## config.mk

```make
export PLATFORM = ihp-sg13g2
export DESIGN_NAME = snax_alu_reducer
export DESIGN_NICKNAME = d
export VERILOG_FILES = /design/src/rtl/snax_alu_reducer.sv
export SDC_FILE = /design/constraint.sdc
export NUM_CORES = 1
export LEC_CHECK = 0
export BUFFER_PORTS_ARGS = -buffer_cell sg13g2_buf_4
export CORE_MARGIN = 20
export CORE_UTILIZATION = 35
export CTS_CLUSTER_SIZE = 6
export DETAILED_ROUTE_END_ITERATION = 8
export GPL_TIMING_DRIVEN = 1
export SETUP_SLACK_MARGIN = 0.15
export SYNTH_ARGS = -nofsm -noshare
export SYNTH_HDL_FRONTEND = slang
export SYNTH_SLANG_ARGS = --single-unit
export TNS_END_PERCENT = 30
```

## constraint.sdc

```tcl
create_clock -name clk_i -period 5.35 [get_ports clk_i]
set_input_delay 0.535 -clock clk_i [delete_from_list [all_inputs] [get_ports clk_i]]
set_output_delay 0.535 -clock clk_i [all_outputs]
set_load 0.01 [all_outputs]
```

## src/rtl/snax_alu_reducer.sv

```systemverilog
// Accumulating reducer behind a SNAX ALU PE: sums len_i PE results and hands the total to a consumer.
// Optional build macro SNAX_ALU_REDUCER_SAT_EN selects saturating (instead of wrapping) accumulation.
module snax_alu_reducer #(
    parameter int DataWidth = 64,
    parameter int LenWidth  = 16
) (
    input  logic                   clk_i,
    input  logic                   rst_ni,
    input  logic                   start_i,
    input  logic [LenWidth-1:0]    len_i,
    input  logic                   issue_i,
    output logic                   acc_ready_o,
    input  logic [2*DataWidth-1:0] c_i,
    input  logic                   c_valid_i,
    output logic                   c_ready_o,
    output logic [2*DataWidth-1:0] sum_o,
    output logic                   sum_valid_o,
    input  logic                   sum_ready_i,
    output logic                   busy_o,
    output logic [LenWidth-1:0]    count_o
);

    localparam int AccWidth = 2 * DataWidth;

    typedef enum logic [1:0] {
        IDLE  = 2'd0,
        ACCUM = 2'd1,
        DRAIN = 2'd2
    } state_e;

    state_e                state_q, state_d;
    logic [LenWidth-1:0]   len_q, len_d;
    logic [LenWidth-1:0]   issued_q, issued_d;
    logic [LenWidth-1:0]   count_q, count_d;
    logic [AccWidth-1:0]   acc_q, acc_d;
    logic [AccWidth-1:0]   acc_next;
    logic [LenWidth-1:0]   count_inc;
    logic                  issue_allowed;

`ifdef SNAX_ALU_REDUCER_SAT_EN
    logic [AccWidth:0] acc_sum;

    // Once clamped to all-ones any further addend overflows again, so the clamp holds naturally.
    always_comb begin
        acc_sum  = {1'b0, acc_q} + {1'b0, c_i};
        acc_next = acc_sum[AccWidth] ? {AccWidth{1'b1}} : acc_sum[AccWidth-1:0];
    end
`else
    always_comb begin
        acc_next = acc_q + c_i;
    end
`endif

    assign count_inc     = count_q + LenWidth'(1);
    assign issue_allowed = (state_q == ACCUM) && (issued_q < len_q);

    always_comb begin
        state_d  = state_q;
        len_d    = len_q;
        acc_d    = acc_q;
        issued_d = issued_q;
        count_d  = count_q;
        case (state_q)
            IDLE: begin
                if (start_i) begin
                    len_d    = len_i;
                    acc_d    = '0;
                    issued_d = '0;
                    count_d  = '0;
                    state_d  = (len_i != '0) ? ACCUM : DRAIN;
                end
            end
            ACCUM: begin
                // Issue is capped at len_q so stray pulses cannot over-count.
                if (issue_i && issue_allowed) begin
                    issued_d = issued_q + LenWidth'(1);
                end
                if (c_valid_i) begin
                    acc_d   = acc_next;
                    count_d = count_inc;
                    if (count_inc == len_q) begin
                        state_d = DRAIN;
                    end
                end
            end
            DRAIN: begin
                if (sum_ready_i) begin
                    state_d = IDLE;
                end
            end
            default: state_d = IDLE;
        endcase
    end

    always_ff @(posedge clk_i or negedge rst_ni) begin
        if (!rst_ni) begin
            state_q  <= IDLE;
            len_q    <= '0;
            acc_q    <= '0;
            issued_q <= '0;
            count_q  <= '0;
        end else begin
            state_q  <= state_d;
            len_q    <= len_d;
            acc_q    <= acc_d;
            issued_q <= issued_d;
            count_q  <= count_d;
        end
    end

    assign acc_ready_o = issue_allowed;
    assign c_ready_o   = (state_q == ACCUM);
    assign sum_valid_o = (state_q == DRAIN);
    assign sum_o       = (state_q == DRAIN) ? acc_q : '0;
    assign busy_o      = (state_q != IDLE);
    assign count_o     = count_q;

endmodule

```

==> flow_summary.ini <==
[power_and_ir_drop]
p_per_area_nw_per_um2 = 203
leakage_nw = 4230
peakVddDrop_mv = 7.97

[sta]
setup_viol = 0
maxSlewHeadroom_pct = 65.4
maxSlewViolCount = 0
drv_fanout = 1
finalClockSkew_ps = 11.7
rsz0062_at_grt = no
finalSetupTns_ps = 0
period_share_pct = 67.6
period_needed_ps = 3620
hold_violations = 0
max_freq_mhz = 277
tightest_slew_ps = 868

[routing]
dr.pass1.iters = 4
final_antenna_net_count = 0
routed_wl_um = 97100
drc_errors = 0
via_per_inst = 6.33
initialDrtViolationCount = 1014
via_count = 21500
wl_per_cell_um = 28.6

[critical_path]
cp-end-kind = flip-flop
critPathRequiredTime_ps = 5530
critical-path-top-delay-family = compound AO/OA/AOI/OAI gates
critical_path.max_stage_delay_ps = 680
crit_arrival_ps = 3790
slowest_stage = a221oi_1
worstSetupPathDepth = 17
cp_max_fo = 8
ff2ff_path_depth = 15
crit_buf_inv = 3
critPathLaunchType = input pin
cp_cell_sequence = buf_4 > buf_1 > xnor2_1 > nor4_2 > nand4_1 > and3_1 > a221oi_1 > o21ai_1 > a21o_1 > nand3b_1 > a21oi_2 > a221oi_1 > buf_1 > a21oi_1 > o21ai_1 > a21o_1 > nand4_1
path_class = input pin to flip-flop

[clock_network]
clk_latency_ps = 310
cts_root_buf = buf_16
clkSinkCount = 178
max-clock-path-buffers = 3
cts-hold-fix-buffers = 0
htreeDepth = 5
numCtsBuffers = 49
cts_tree = built
ctsResizeCount = 0
cts_setup_buffers = 0
clk_pin_slew_ps = 20

[outcome]
failed_checks = fanout limit
status = finished with violations

[global_routing]
grt_pass1_vias = 21400
grt_overflow = 0
antenna_found_initial = 0
grtUsageTotal_pct = 9.09
grt_max_degree = 17
grt_pass1_wl_um = 146000

[yosys]
synth_common_cells = o21ai_1 (468), buf_1 (319), a21oi_1 (291), nand2_1 (269), nor2_1 (217)
ys_seq_area_share_pct = 23.1
synth-seq-cells = 178
yosysWarnings = 1
ys_top_cells_by_area = dfrbpq_1 (23%), o21ai_1 (11%), a21oi_1 (7.0%)
synth_ff_type = dfrbpq_1
synth_area_per_cell_um2 = 11.6
syn-cell-area_um2 = 37800
yosys.cell_types.count = 35
synth_top_area_share_pct = 23.1
synthCells = 3261
yosysTopAreaCell = dfrbpq_1
synth_nets = 3411
synth.most_common_cell = o21ai_1

[floorplanning]
well_tap_count = 0
initial_core_util_pct = 35.4
num_rows = 86
ios = 298
die_w_um = 368
fp.dieH_um = 368
dieArea_um2 = 136000
core_area_um2 = 107000

[placement]
dpl.hpwl_um = 80500
io_buffer_count = 297
place_inst = 3331
post_dp_cell_area_um2 = 40000
gp_congestion = 0.552

[cells_and_area]
final_cells = 3394
drive_above_1_share_pct = 10.8
nNetsFinal = 3532
design_area_um2 = 42300
fillCellCount = 6991
syn_to_final_growth_pct = 12.0
final_util_pct = 39.6
antenna_cells = 0

[worst_hold_path]
hp-class = flip-flop to flip-flop
worstHoldPathCells = 1

[job]
drv_cap = 0
-- routing by layer --
| layer | track usage, % | routed length [um] |
|---|---|---|
| Metal4 | 0.0494 | 2230 |
| Metal2 | 20.3 | 47100 |
| Metal5 | 0.0572 | 180 |
| Metal3 | 16.3 | 47700 |
-- power breakdown --
group          switching, W  internal, W
Sequential         0.000444      0.00245
Combinational       0.00229      0.00149
Clock              0.000557      0.00134
-- area by class of cell --
| class | instances | area (um2) | area share [%] |
|---|---|---|---|
| repair buffers | 508 | 5850 | 13.8 |
| flip-flops and latches | 178 | 8720 | 20.6 |
| clock buffers | 49 | 2220 | 5.26 |
| multi-input cells | 2452 | 24400 | 57.6 |
| inverters | 193 | 1050 | 2.48 |
| clock inverters | 14 | 76.2 | 0.180 |
-- worst reg2reg max path: stages, from the launching register on --
cell,delay [ps]
dfrbpq_1,270
xnor2_1,180
nor4_2,230
nand4_1,210
and3_1,140
a221oi_1,680
o21ai_1,180
a21o_1,170
nand3b_1,160
a21oi_2,130
a221oi_1,180
buf_1,200
a21oi_1,160
o21ai_1,250
a21o_1,130
nand4_1,100
-- cell families after synthesis --
family	after synthesis	share of synthesized area (%)
xor+xnor	247	9.49
flops	178	23.1
mux	25	1.20
compound gates	963	25.1
simple gates	1217	28.7
buf+inv	631	12.4
-- worst paths after layout --
| path | to | slack (ps) | from |
|---|---|---|---|
| worst min register to register | acc_q[22] | 290 | acc_q[22] |
| min in group asynchronous | count_o[7] | 460 | rst_ni |
| worst max register to register | acc_q[110] | 1850 | acc_q[8] |
| worst min-delay path | acc_q[22] | 290 | acc_q[22] |
| worst max-delay path | acc_q[110] | 1730 | c_i[9] |
| max in group asynchronous | acc_q[61] | 3550 | rst_ni |
-- registers in the layout, summed over array words and instances, names as in the netlist --
signal    count
state_q       2
len_q        16
acc_q       128
count_o      16
issued_q     16
-- layout by cell type, fill, tap and decap left out, types with 51 or more instances in the layout --
cell      count
a21oi_1     291
o21ai_1     468
nor2_1      217
nand2_1     269
nor3_1       64
buf_4       297
dfrbpq_1    178
or2_1        62
xnor2_1     138
and2_1      203
a21o_1      104
xor2_1      109
buf_1       209
nand3_1     131
a221oi_1     51
inv_1       207
-- stage by stage --
stage / hold slack (ps) / power, W / setup WS [ps]
after global placement: 278 / 0.00660 / 1630
final: 293 / 0.00857 / 1730
after global routing: 300 / 0.00916 / 1630
after detailed placement: 284 / 0.00664 / 1560
after floorplan: 272 / 0.00571 / 2600
after CTS: 292 / 0.00858 / 1830
Note: power is estimated with default switching activity, not from simulation.
